===== config.mk =====
export PLATFORM = asap7
export DESIGN_NAME = edge_dilate
export DESIGN_NICKNAME = d
export VERILOG_FILES = /design/src/rtl/edge_dilate.sv
export SDC_FILE = /design/constraint.sdc
export NUM_CORES = 1
export LEC_CHECK = 0
export BUFFER_PORTS_ARGS = -buffer_cell BUFx4_ASAP7_75t_R
export CAP_MARGIN = 20
export CORE_ASPECT_RATIO = 0.75
export CORE_MARGIN = 3
export CORE_UTILIZATION = 55
export CORNER = TC
export DETAILED_ROUTE_END_ITERATION = 8
export PLACE_DENSITY = 0.79
export SKIP_CTS_REPAIR_TIMING = 1
export SYNTH_ARGS = -nofsm -noshare
export SYNTH_HDL_FRONTEND = slang
export SYNTH_SLANG_ARGS = --single-unit

===== constraint.sdc =====
# times in ps, capacitances in fF
create_clock -name clk -period 630 [get_ports clk]
set_input_delay 94.5 -clock clk [delete_from_list [all_inputs] [get_ports clk]]
set_output_delay 94.5 -clock clk [all_outputs]
set_load 5 [all_outputs]

===== src/rtl/edge_dilate.sv =====
// 3x3 binary dilation stage between the sobel output and the VGA output.
// Binarizes the sobel pixel stream, keeps two 1-bit line buffers and a 3x3 window,
// and emits the OR of the window as 0/255 with de/hsync/vsync delayed by 3 clocks.
// Define EDGE_ERODE_EN to build a 3x3 erosion (AND of the window, out-of-frame = 1) instead.
module edge_dilate #(
    parameter int unsigned H_DISP = 640,
    parameter int unsigned V_DISP = 480,
    parameter int unsigned THRESH = 128
) (
    input  logic       clk,
    input  logic       rst,
    input  logic       sobel_de,
    input  logic       sobel_hsync,
    input  logic       sobel_vsync,
    input  logic [7:0] sobel_data,
    output logic       dilate_de,
    output logic       dilate_hsync,
    output logic       dilate_vsync,
    output logic [7:0] dilate_data
);

    localparam int unsigned ColW = (H_DISP > 1) ? $clog2(H_DISP) : 1;
    localparam int unsigned RowW = (V_DISP > 1) ? $clog2(V_DISP) : 1;
    localparam logic [ColW-1:0] ColLast = ColW'(H_DISP - 1);
    localparam logic [RowW-1:0] RowLast = RowW'(V_DISP - 1);

    // Value substituted for out-of-frame neighbours: neutral element of the reduction.
`ifdef EDGE_ERODE_EN
    localparam logic Fill = 1'b1;
`else
    localparam logic Fill = 1'b0;
`endif

    // Input-side counters and sync tracking
    logic [ColW-1:0] col_q, col_d;
    logic            sat_q, sat_d;
    logic [RowW-1:0] row_q, row_d;
    logic            frame_ok_q, frame_ok_d;
    logic            de_prev_q;
    logic            vs_prev_q;
    logic            primed_q;

    logic pix_b;
    logic vs_edge;
    logic wr_en;

    // Line buffers: lb0 holds row y-1, lb1 holds row y-2 (contents never reset)
    logic lb0_mem [H_DISP];
    logic lb1_mem [H_DISP];

    // Stage 1: binarized pixel plus line-buffer reads
    logic            s1_de_q, s1_hs_q, s1_vs_q, s1_ok_q, s1_shift_q;
    logic            s1_b_q, s1_lb0_q, s1_lb1_q;
    logic [ColW-1:0] s1_col_q;
    logic [RowW-1:0] s1_row_q;

    // Stage 2: 3x3 window, win_q[c][r], c = 0 is column x, r = 0 is row y
    logic                  s2_de_q, s2_hs_q, s2_vs_q, s2_ok_q;
    logic [ColW-1:0]       s2_col_q;
    logic [2:0][2:0]       win_q;
    logic [2:0]            col_in;
    logic [2:0][2:0]       win_m;
    logic                  hit;
    logic [7:0]            data_d;

    assign pix_b   = (sobel_data >= 8'(THRESH));
    // primed_q suppresses a false vsync edge on the first clock after reset
    assign vs_edge = primed_q && (sobel_vsync != vs_prev_q);
    // Pixels beyond H_DISP neither write the line buffers nor shift the window
    assign wr_en   = sobel_de && !sat_q;

    // Next-state for column/row counters and frame-valid flag
    always_comb begin
        col_d      = col_q;
        sat_d      = sat_q;
        row_d      = row_q;
        frame_ok_d = frame_ok_q | vs_edge;
        if (!sobel_de) begin
            col_d = '0;
            sat_d = 1'b0;
        end else if (col_q == ColLast) begin
            sat_d = 1'b1;
        end else begin
            col_d = col_q + ColW'(1);
        end
        if (vs_edge) begin
            row_d = '0;
        end else if (de_prev_q && !sobel_de && (row_q != RowLast)) begin
            row_d = row_q + RowW'(1);
        end
    end

    // Counter and sync-tracking registers
    always_ff @(posedge clk or posedge rst) begin
        if (rst) begin
            col_q      <= '0;
            sat_q      <= 1'b0;
            row_q      <= '0;
            frame_ok_q <= 1'b0;
            de_prev_q  <= 1'b0;
            vs_prev_q  <= 1'b0;
            primed_q   <= 1'b0;
        end else begin
            col_q      <= col_d;
            sat_q      <= sat_d;
            row_q      <= row_d;
            frame_ok_q <= frame_ok_d;
            de_prev_q  <= sobel_de;
            vs_prev_q  <= sobel_vsync;
            primed_q   <= 1'b1;
        end
    end

    // Line-buffer writes: shift the column down one row and store the new bit
    always_ff @(posedge clk) begin
        if (wr_en && !rst) begin
            lb1_mem[col_q] <= lb0_mem[col_q];
            lb0_mem[col_q] <= pix_b;
        end
    end

    // Stage 1 register: capture pixel, line-buffer reads and position
    always_ff @(posedge clk or posedge rst) begin
        if (rst) begin
            s1_de_q    <= 1'b0;
            s1_hs_q    <= 1'b0;
            s1_vs_q    <= 1'b0;
            s1_ok_q    <= 1'b0;
            s1_shift_q <= 1'b0;
            s1_b_q     <= 1'b0;
            s1_lb0_q   <= 1'b0;
            s1_lb1_q   <= 1'b0;
            s1_col_q   <= '0;
            s1_row_q   <= '0;
        end else begin
            s1_de_q    <= sobel_de;
            s1_hs_q    <= sobel_hsync;
            s1_vs_q    <= sobel_vsync;
            s1_ok_q    <= frame_ok_q;
            s1_shift_q <= wr_en;
            s1_b_q     <= pix_b;
            s1_lb0_q   <= lb0_mem[col_q];
            s1_lb1_q   <= lb1_mem[col_q];
            s1_col_q   <= col_q;
            s1_row_q   <= row_q;
        end
    end

    // New window column with rows above the frame top replaced by Fill
    always_comb begin
        col_in    = {Fill, Fill, s1_b_q};
        if (s1_row_q >= RowW'(1)) col_in[1] = s1_lb0_q;
        if (s1_row_q >= RowW'(2)) col_in[2] = s1_lb1_q;
    end

    // Stage 2 register: shift the window one column per in-range pixel
    always_ff @(posedge clk or posedge rst) begin
        if (rst) begin
            s2_de_q  <= 1'b0;
            s2_hs_q  <= 1'b0;
            s2_vs_q  <= 1'b0;
            s2_ok_q  <= 1'b0;
            s2_col_q <= '0;
            win_q    <= '0;
        end else begin
            s2_de_q  <= s1_de_q;
            s2_hs_q  <= s1_hs_q;
            s2_vs_q  <= s1_vs_q;
            s2_ok_q  <= s1_ok_q;
            s2_col_q <= s1_col_q;
            if (s1_shift_q) begin
                win_q <= {win_q[1:0], col_in};
            end
        end
    end

    // Mask columns left of the line start, then reduce the window
    always_comb begin
        win_m = win_q;
        if (s2_col_q < ColW'(1)) win_m[1] = {3{Fill}};
        if (s2_col_q < ColW'(2)) win_m[2] = {3{Fill}};
`ifdef EDGE_ERODE_EN
        hit = &win_m;
`else
        hit = |win_m;
`endif
        data_d = (s2_de_q && s2_ok_q && hit) ? 8'd255 : 8'd0;
    end

    // Output register
    always_ff @(posedge clk or posedge rst) begin
        if (rst) begin
            dilate_de    <= 1'b0;
            dilate_hsync <= 1'b0;
            dilate_vsync <= 1'b0;
            dilate_data  <= 8'd0;
        end else begin
            dilate_de    <= s2_de_q;
            dilate_hsync <= s2_hs_q;
            dilate_vsync <= s2_vs_q;
            dilate_data  <= data_d;
        end
    end

endmodule


==> results by group, run 1 <==
Status
  • Status: complete, but fails checks
  • Violated checks: setup timing

Power and ir drop
  • Combinational power share: 9.2%
  • P_sw: 0.00124 W
  • Switching share of power: 23.7%
  • Leakage: 1030 nW
  • Internal power: 0.00398 W
  • Clk pwr share: 42.2%
  • Power Total: 0.00522 W
  • Peak supply drop: 4020 uV
  • Share of power burned in registers: 48.6%
  • Power per cell area: 5250 nW/um^2

Setup path
  • Critical Path Max Stage Delay: 83 ps
  • Reg2reg setup slack: -29 ps
  • CP Max Fanout: 111
  • Crit path DAT: 745 ps
  • Slowest cell on crit path: OA211x2
  • CP required: 716 ps
  • Startpoint Class: flop
  • CP Cell Sequence: BUFx6f, BUFx10, OA211x2, OR5x1, OR4x1, AND4x1, OR4x1, BUFx6f, OA21x2
  • Kind of critical path: reg2reg
  • Critical path capture point type: flop

Synth
  • Asr flop ratio synth: 5.60%
  • Sequential share of the synthesized area: 41.6%
  • Yosys top cell area share: 38.6%
  • Synth area leaders: DFFHQNx1 (39%), NAND2x1 (17%), OA21x2 (12%), OA211x2 (6.8%), AO21x1 (6.6%)
  • Top FF cell, synth: DFFHQNx1
  • #FFs+latches synth: 1356
  • Synth Instances: 7784
  • Synth warnings: 1
  • Syn Area/Cell: 0.124 sq um
  • Synth cell types: 34
  • Commonest cells in the netlist: NAND2x1 (1879), DFFHQNx1 (1280), OA21x2 (1180), AO21x1 (726), INVx1 (698)
  • Synthesized area: 966 sq um
  • Largest area contributor in the netlist: DFFHQNx1
  • Count leader, synth: NAND2x1

CTS
  • CTS H-tree depth: 3
  • CTS buffer count: 69
  • CTS sink cnt: 1356
  • Root Buffer: BUFx16f
  • Insertion delay to the later sink of the worst-skew pair: 100 ps
  • Clock-pin slew on the worst setup and hold paths: 18 ps
  • Clock buffer depth: 3
  • CTS tree: done

Drt
  • M4 WL: 4220 microns
  • Post-DRT Antenna Nets: 0
  • 1st-iter DRT viols: 2172
  • Drt via density: 8.72
  • DR WL/cell: 2.99 microns
  • WL M3: 10600 microns
  • DRT M2 WL: 8340 microns
  • First-pass DRT Iterations: 7
  • Via count: 69.1k
  • Drt drc: 0
  • Wirelength, routed: 23700 microns

GRT
  • Largest net degree at the start of global routing: 128
  • First-pass GRT wire length: 34300 microns
  • All-layer global routing usage: 11.7%
  • Number of global-route vias before repair: 58.4k
  • Gr ovfl total: 0

Place
  • Detailed-placement wirelength estimate: 14700 microns
  • Placed Instance Area: 956 sq um
  • Routability cong.: 0.599
  • Port Buffers: 16

STA
  • Final Setup Violations: 207
  • Fin Clk Skew: 12.4 ps
  • Final period util: 105%
  • TNS Setup: -2052 ps
  • Pins over their slew limit: 0
  • Final Hold Vio Count: 0
  • Slew headroom: 8.65%
  • Peak Freq: 1.52 GHz
  • RSZ-0062 raised after global routing: no
  • Worst hold-check slack: 18.5 ps
  • Worst-Margin Slew: 292 ps
  • Period minus WS final: 659 ps
  • PnR worst setup slack: -29.2 ps

Min path
  • Hold Crit Class: in2reg

Run
  • Max_cap viols: 0

Floorplan
  • Number of I/O pins: 24
  • Placeable core area: 1740 sq um
  • Die ar.: 2300 sq um
  • Die Height: 42.3 microns
  • Starting Density: 55.7%
  • # rows: 133
  • Die X: 54.4 microns

Layout
  • Diode count: 0
  • Fin area: 995 sq um
  • P&R area growth vs syn: 2.99%
  • Final nets: 7549
  • Layout cell share with drive strength beyond 1: 29.2%
## cell usage in the layout (no fill, tap or decap), drive strengths merged, types with 76 or more instances in the layout
cell,netlist,layout
OR4,81,81
DFFASRHQN,76,76
DFFHQN,1280,1280
OA211,560,560
OA21,1180,1180
INV,701,721
NOR2,103,103
BUF,649,360
TIEHI,1,77
AO21,726,726
AND3,332,332
NAND2,1879,1879
## sequential cells by signal, summed over array words and instances (netlist names), 3 cells and up
name      count
s1_col_q     10
win_m         3
row_q         9
lb0_mem     640
s2_col_q     10
s1_row_q      9
win_q         6
col_q        10
lb1_mem     640
## path summary, 6_finish.rpt
path                                            from                      to  cells past startpoint
worst max-delay path            col_q[1]$_DFFE_PP0P_  lb1_mem[495]$_DFFE_PP_                      9
worst min-delay path                        sobel_de       s1_de_q$_DFF_PP0_                      1
worst max register to register  col_q[1]$_DFFE_PP0P_  lb1_mem[495]$_DFFE_PP_                      9
worst min register to register     s2_vs_q$_DFF_PP0_  dilate_vsync$_DFF_PP0_                      1
max in group asynchronous                        rst      s1_lb0_q$_DFF_PP0_                      3
min in group asynchronous                        rst       sat_q$_DFFE_PP0P_                      3
## power groups by stage
stage	logic (W)	registers (W)	clock network, W
5_1_grt	0.000497	0.00253	0.00227
6_report	0.000483	0.00254	0.00220
2_1_floorplan	0.000422	0.00262	0
3_5_place_dp	0.000473	0.00263	0
4_1_cts	0.000474	0.00254	0.00220
3_3_place_gp	0.000472	0.00263	0
## per-stage QoR
stage                     utilization (%)  setup slack (ps)  cells
after floorplan                         -              33.7   7860
after global placement               55.1              23.8   7789
after detailed placement             55.1              18.6   7789
after CTS                            57.3              9.84   7916
after global routing                 57.3              10.9   7925
final                                57.3             -29.2   7925
## critical path, delay by kind of cell (launching register included)
| kind | cells | cell delay [ps] |
|---|---|---|
| DFF | 1 | 70 |
| and+or+nand+nor | 4 | 177 |
| AOI/OAI and AO/OA | 2 | 128 |
| buffers and inverters | 3 | 125 |
## cell families after synthesis
logic type | Yosys count | synth area share (%)
and+or+nand+nor | 2552 | 23.4
AOI/OAI and AO/OA | 2519 | 26.5
DFF | 1356 | 41.6
buffers and inverters | 1350 | 8.44
xor gates and xnor gates | 6 | 0.0996
other | 1 | 0.00453
## layer usage
metal	vias up	part of all wire [%]	global-route usage (%)
M7	-	0	0
M6	0	0.089	0
M5	23	2.0	1.62
M4	418	18	4.36
M3	5728	45	21.9
M2	37665	35	29.4
M1	25308	-	-
## final cells by class
class                           count  area [sq um]
Tap cell                          333          9.71
Fill cell                        8235           740
Sequential cell                  1356           402
Tie cell                           77          3.37
Clock buffer                      106          35.8
Inverter                          701          30.8
Clock inverter                     21          2.29
Timing Repair Buffer              254          28.4
Multi-Input combinational cell   5077           483
Power figures use the tool's default switching activity.
==> run 2, diff against run 1 <==
RECOVER_POWER = 50   (was unset)
==> results by group, run 2 (synthesis results as in run 1) <==
GRT
  • Largest net degree at the start of global routing: 128
  • Gr ovfl total: 0
  • M4 Track Usage GR: 4.36%
  • First-pass GRT wire length: 34300 microns
  • Top Usage Layer GRT: M2
  • Number of global-route vias before repair: 58.4k
  • M2 Use GR: 29.4%
  • GR Layer Usage M3: 21.9%
  • All-layer global routing usage: 11.7%

Floorplan
  • Die Height: 42.3 microns
  • # rows: 133
  • Placeable core area: 1740 sq um
  • Starting Density: 55.7%
  • Die X: 54.4 microns
  • Die ar.: 2300 sq um
  • Number of I/O pins: 24

Layout
  • Diode count: 0
  • Regs by FF count: lb0_mem x640, lb1_mem x640
  • Layout Cells excl Fill: 7925
  • Most common cell after layout, fill and taps aside: NAND2x1
  • Layout cell share with drive strength beyond 1: 29.1%
  • Final nets: 7549
  • Most frequent cells in the layout: NAND2x1 (1879), DFFHQNx1 (1280), OA21x2 (1180)
  • P&R area growth vs syn: 2.69%

STA
  • Final Setup Violations: 18
  • Worst-Margin Slew: 515 ps
  • PnR worst setup slack: -5.02 ps
  • Period minus WS final: 635 ps
  • Slew headroom: -60.9%
  • RSZ-0062 raised after global routing: no
  • Final period util: 101%
  • Worst hold-check slack: 18.8 ps
  • Pins over their slew limit: 267
  • Final Hold Vio Count: 0
  • Peak Freq: 1.57 GHz
  • Fin Clk Skew: 12.3 ps

Drt
  • DR WL/cell: 2.98 microns
  • First-pass DRT Iterations: 6
  • WL M3: 10600 microns
  • Drt via density: 8.72
  • Via count: 69.1k
  • Post-DRT Antenna Nets: 0
  • 1st-iter DRT viols: 2035
  • M4 WL: 4160 microns
  • Drt drc: 0
  • DRT M2 WL: 8380 microns
  • Wirelength, routed: 23600 microns

Place
  • Port Buffers: 16
  • Detailed-placement wirelength estimate: 14700 microns
  • Routability cong.: 0.599
  • Placed cells: 7789

Setup path
  • CP required: 717 ps
  • CP Cell Sequence: BUFx3, BUFx3, BUFx3, AND4x1, BUFx3, OA211x2, OR4x1, OR5x1, AND4x1, OR4x1, BUFx6f, OA21x2
  • CP Max Fanout: 67
  • Critical path capture point type: flop
  • Crit path DAT: 722 ps
  • Kind of critical path: reg2reg
  • Critical Path Max Stage Delay: 58 ps
  • CP dominant cell by count: BUFx3
  • Buf/Inv on CP: 5
  • Slowest cell on crit path: DFFASRHQNx1
  • CP top delay family: simple AND/OR/NAND/NOR gates
  • Startpoint Class: flop

Status
  • Status: complete, but fails checks
  • Violated checks: capacitance limit, slew limit, setup timing

CTS
  • Root Buffer: BUFx16f
  • Clock buffer depth: 3
  • Clock-pin slew on the worst setup and hold paths: 20 ps
  • CTS sink cnt: 1356
  • Insertion delay to the later sink of the worst-skew pair: 101 ps
  • CTS H-tree depth: 3
  • CTS tree: done
  • CTS buffer count: 69

Power and ir drop
  • Leakage: 1020 nW
  • Internal power: 0.00398 W
  • Peak supply drop: 4020 uV
  • Share of power burned in registers: 48.6%
  • Clk pwr share: 42.2%
  • Switching share of power: 23.7%
  • Power per cell area: 5260 nW/um^2
  • P_sw: 0.00124 W
  • Combinational power share: 9.2%

Run
  • Max_cap viols: 1

Min path
  • Hold Crit Class: in2reg
## run 2: cell types whose count changed in the layout (fill, tap and decap cells not counted)
cell / before / now
BUFx10: 22 / 16
BUFx12: 1 / 0
BUFx2: 8 / 89
BUFx3: 146 / 86
BUFx4: 15 / 14
BUFx6f: 82 / 69
INVx1: 697 / 700
INVx2: 4 / 1
## run 2: area by class of cell
| cell class | instances | area [sq um] |
|---|---|---|
| clock buffer | 106 | 35.8 |
| inverter | 701 | 30.7 |
| tie | 77 | 3.37 |
| clock inverter | 21 | 2.29 |
| tap | 333 | 9.71 |
| sequential | 1356 | 402 |
| multi-input combinational | 5077 | 483 |
| timing repair buffer | 254 | 25.6 |
| fill | 8300 | 743 |
## run 2: stage by stage
| step | TNS (ps) | power [W] | cell area (sq um) | setup WS [ps] | util (%) |
|---|---|---|---|---|---|
| global route | 0 | 0.00529 | 992 | 11.1 | 57.2 |
| global placement | 0 | 0.00310 | 956 | 23.8 | 55.1 |
| floorplan | 0 | 0.00304 | 970 | 33.7 | - |
| detailed placement | 0 | 0.00310 | 956 | 18.6 | 55.1 |
| CTS | 0 | 0.00521 | 994 | 9.84 | 57.3 |
| finish | -52.7 | 0.00522 | 992 | -5.02 | 57.2 |
## run 2: path summary, 6_finish.rpt
kind                                       from                      to  slack (ps)  cells past startpoint
hold / removal                         sobel_de       s1_de_q$_DFF_PP0_          19                      1
hold reg to reg               s2_vs_q$_DFF_PP0_  dilate_vsync$_DFF_PP0_          37                      1
setup / recovery           col_q[0]$_DFFE_PP0P_  lb1_mem[495]$_DFFE_PP_          -5                     12
min in group asynchronous                   rst    col_q[1]$_DFFE_PP0P_          79                      3
max in group asynchronous                   rst      s1_lb0_q$_DFF_PP0_         471                      3
setup reg to reg           col_q[0]$_DFFE_PP0P_  lb1_mem[495]$_DFFE_PP_          -5                     12
## run 2: power by group through the flow
stage,combinational [W],sequential [W],clock (W)
after global routing,0.000495,0.00253,0.00227
after detailed placement,0.000473,0.00263,0
after global placement,0.000472,0.00263,0
after CTS,0.000474,0.00254,0.00220
after floorplan,0.000422,0.00262,0
final,0.000480,0.00254,0.00220
## run 2: per-layer routing
layer  share of wire (%)  vias to the layer above
M1                     -                    25308
M2                    35                    37794
M3                    45                     5605
M4                    18                      389
M5                   2.1                       14
M6                 0.042                        2
M7                 0.013                        -
==> run 3, diff against run 2 <==
CORE_ASPECT_RATIO = 1.1   (was 0.75)
MAX_ROUTING_LAYER = M5   (was unset)
==> results by group, run 3 (synthesis results as in run 1) <==
GRT
  • First-pass GRT wire length: 33700 microns
  • Gr ovfl total: 0
  • Number of global-route vias before repair: 58.7k
  • All-layer global routing usage: 15.0%
  • Largest net degree at the start of global routing: 257

CTS
  • CTS tree: done
  • Insertion delay to the later sink of the worst-skew pair: 104 ps
  • Clock buffer depth: 3
  • CTS H-tree depth: 3
  • Clock-pin slew on the worst setup and hold paths: 20 ps
  • Root Buffer: BUFx16f
  • CTS buffer count: 72
  • CTS sink cnt: 1356

Status
  • Status: complete, but fails checks
  • Violated checks: slew limit, setup timing

STA
  • Final period util: 101%
  • PnR worst setup slack: -7.22 ps
  • Slew headroom: -24.5%
  • Final Hold Vio Count: 0
  • RSZ-0062 raised after global routing: no
  • Period minus WS final: 637 ps
  • Pins over their slew limit: 128
  • Final Setup Violations: 55
  • Worst-Margin Slew: 398 ps
  • Fin Clk Skew: 14.4 ps
  • Peak Freq: 1.57 GHz
  • Worst hold-check slack: 21.5 ps

Drt
  • 1st-iter DRT viols: 1932
  • First-pass DRT Iterations: 6
  • Post-DRT Antenna Nets: 0
  • Drt drc: 0
  • DRT M2 WL: 7750 microns
  • WL M3: 11400 microns
  • DR WL/cell: 2.90 microns
  • M4 WL: 3430 microns
  • Via count: 67.9k
  • Wirelength, routed: 23100 microns
  • Drt via density: 8.51

Min path
  • Hold Crit Class: in2reg
  • Worst Hold Path Cells: 2
  • Worst hold start: sobel_vsync

Layout
  • Most common cell after layout, fill and taps aside: NAND2x1
  • Fin util: 57.3%
  • Regs by FF count: lb0_mem x640, lb1_mem x640
  • Diode count: 0
  • Most frequent cells in the layout: NAND2x1 (1879), DFFHQNx1 (1280), OA21x2 (1180)
  • Final nets: 7538
  • Fin area: 993 sq um
  • P&R area growth vs syn: 2.79%
  • Layout cell share with drive strength beyond 1: 29.0%

Place
  • Port Buffers: 16
  • Detailed-placement wirelength estimate: 14100 microns
  • Placed Instance Area: 957 sq um
  • Routability cong.: 0.663

Setup path
  • CP Max Fanout: 256
  • Critical R2R Launch: col_q[1]$_DFFE_PP0P_
  • Crit path DAT: 725 ps
  • Slowest cell on crit path: DFFASRHQNx1
  • CP top delay family: compound AO/OA/AOI/OAI gates
  • Critical path capture point type: flop
  • FF-to-FF path depth: 10
  • CP dominant cell by count: OA21x2
  • CP required: 717 ps
  • Kind of critical path: reg2reg
  • Stages on the worst setup path: 10
  • Buf/Inv on CP: 3
  • Critical Path Max Stage Delay: 67 ps
  • Startpoint Class: flop
  • CP Cell Sequence: BUFx6f, BUFx6f, OA211x2, OA21x2, OR4x1, OA21x2, OR5x1, AND4x1, BUFx24, OA21x2
  • Setup crit start: col_q[1]$_DFFE_PP0P_

Power and ir drop
  • Peak supply drop: 3680 uV
  • Power per cell area: 5280 nW/um^2
  • Leakage: 1020 nW
  • Power Total: 0.00524 W

Floorplan
  • Die Height: 50.0 microns
  • Placeable core area: 1730 sq um
  • Die ar.: 2300 sq um
  • # rows: 161
  • Starting Density: 55.7%
  • Die X: 46.0 microns
  • Number of I/O pins: 24

Run
  • Max_cap viols: 0
run 3: changes by cell type in the layout (fill, tap and decap cells not counted), sizes merged:
cell / delta
BUF: -12
INV: -5
CKINVDC: +2
run 3: worst register-to-register path, delay by kind of cell, from the launching register on:
kind | cells | stage delay (ps)
AOI/OAI and AO/OA | 4 | 287
buffers and inverters | 3 | 144
and+or+nand+nor | 3 | 124
DFF | 1 | 67
run 3: final timing paths:
| path | to | slack [ps] |
|---|---|---|
| hold / removal | s1_vs_q$_DFF_PP0_ | 22 |
| max in group asynchronous | dilate_vsync$_DFF_PP0_ | 478 |
| setup reg to reg | lb1_mem[140]$_DFFE_PP_ | -7 |
| hold reg to reg | s2_col_q[8]$_DFF_PP0_ | 35 |
| setup / recovery | lb1_mem[140]$_DFFE_PP_ | -7 |
| min in group asynchronous | sat_q$_DFFE_PP0P_ | 84 |
run 3: final cells by class:
cell class | count | area, sq um
Clock buffer | 108 | 36.7
Clock inverter | 18 | 2.38
Timing Repair Buffer | 240 | 23.6
Tap cell | 403 | 11.8
Inverter | 701 | 30.7
Multi-Input combinational cell | 5077 | 483
Sequential cell | 1356 | 402
Tie cell | 77 | 3.37
Fill cell | 8437 | 741
run 3: layer usage:
metal  part of all wire (%)  global-route usage, %
M6                        0                      -
M2                       34                   26.3
M3                       49                   24.1
M5                      2.4                   2.07
M4                       15                   3.50
M7                        0                      -
run 3: power breakdown:
part	switching, W	internal [W]
logic	0.000298	0.000179
registers	0.0000120	0.00253
clock network	0.000922	0.00131
total	0.00123	0.00401
run 3: metrics by stage:
stage,setup slack [ps],TNS (ps),cells
2_1_floorplan,33.7,0,7860
3_3_place_gp,14.2,0,7852
3_5_place_dp,15.6,0,7852
4_1_cts,6.24,0,7978
5_1_grt,9.77,0,7980
6_report,-7.22,-226,7980
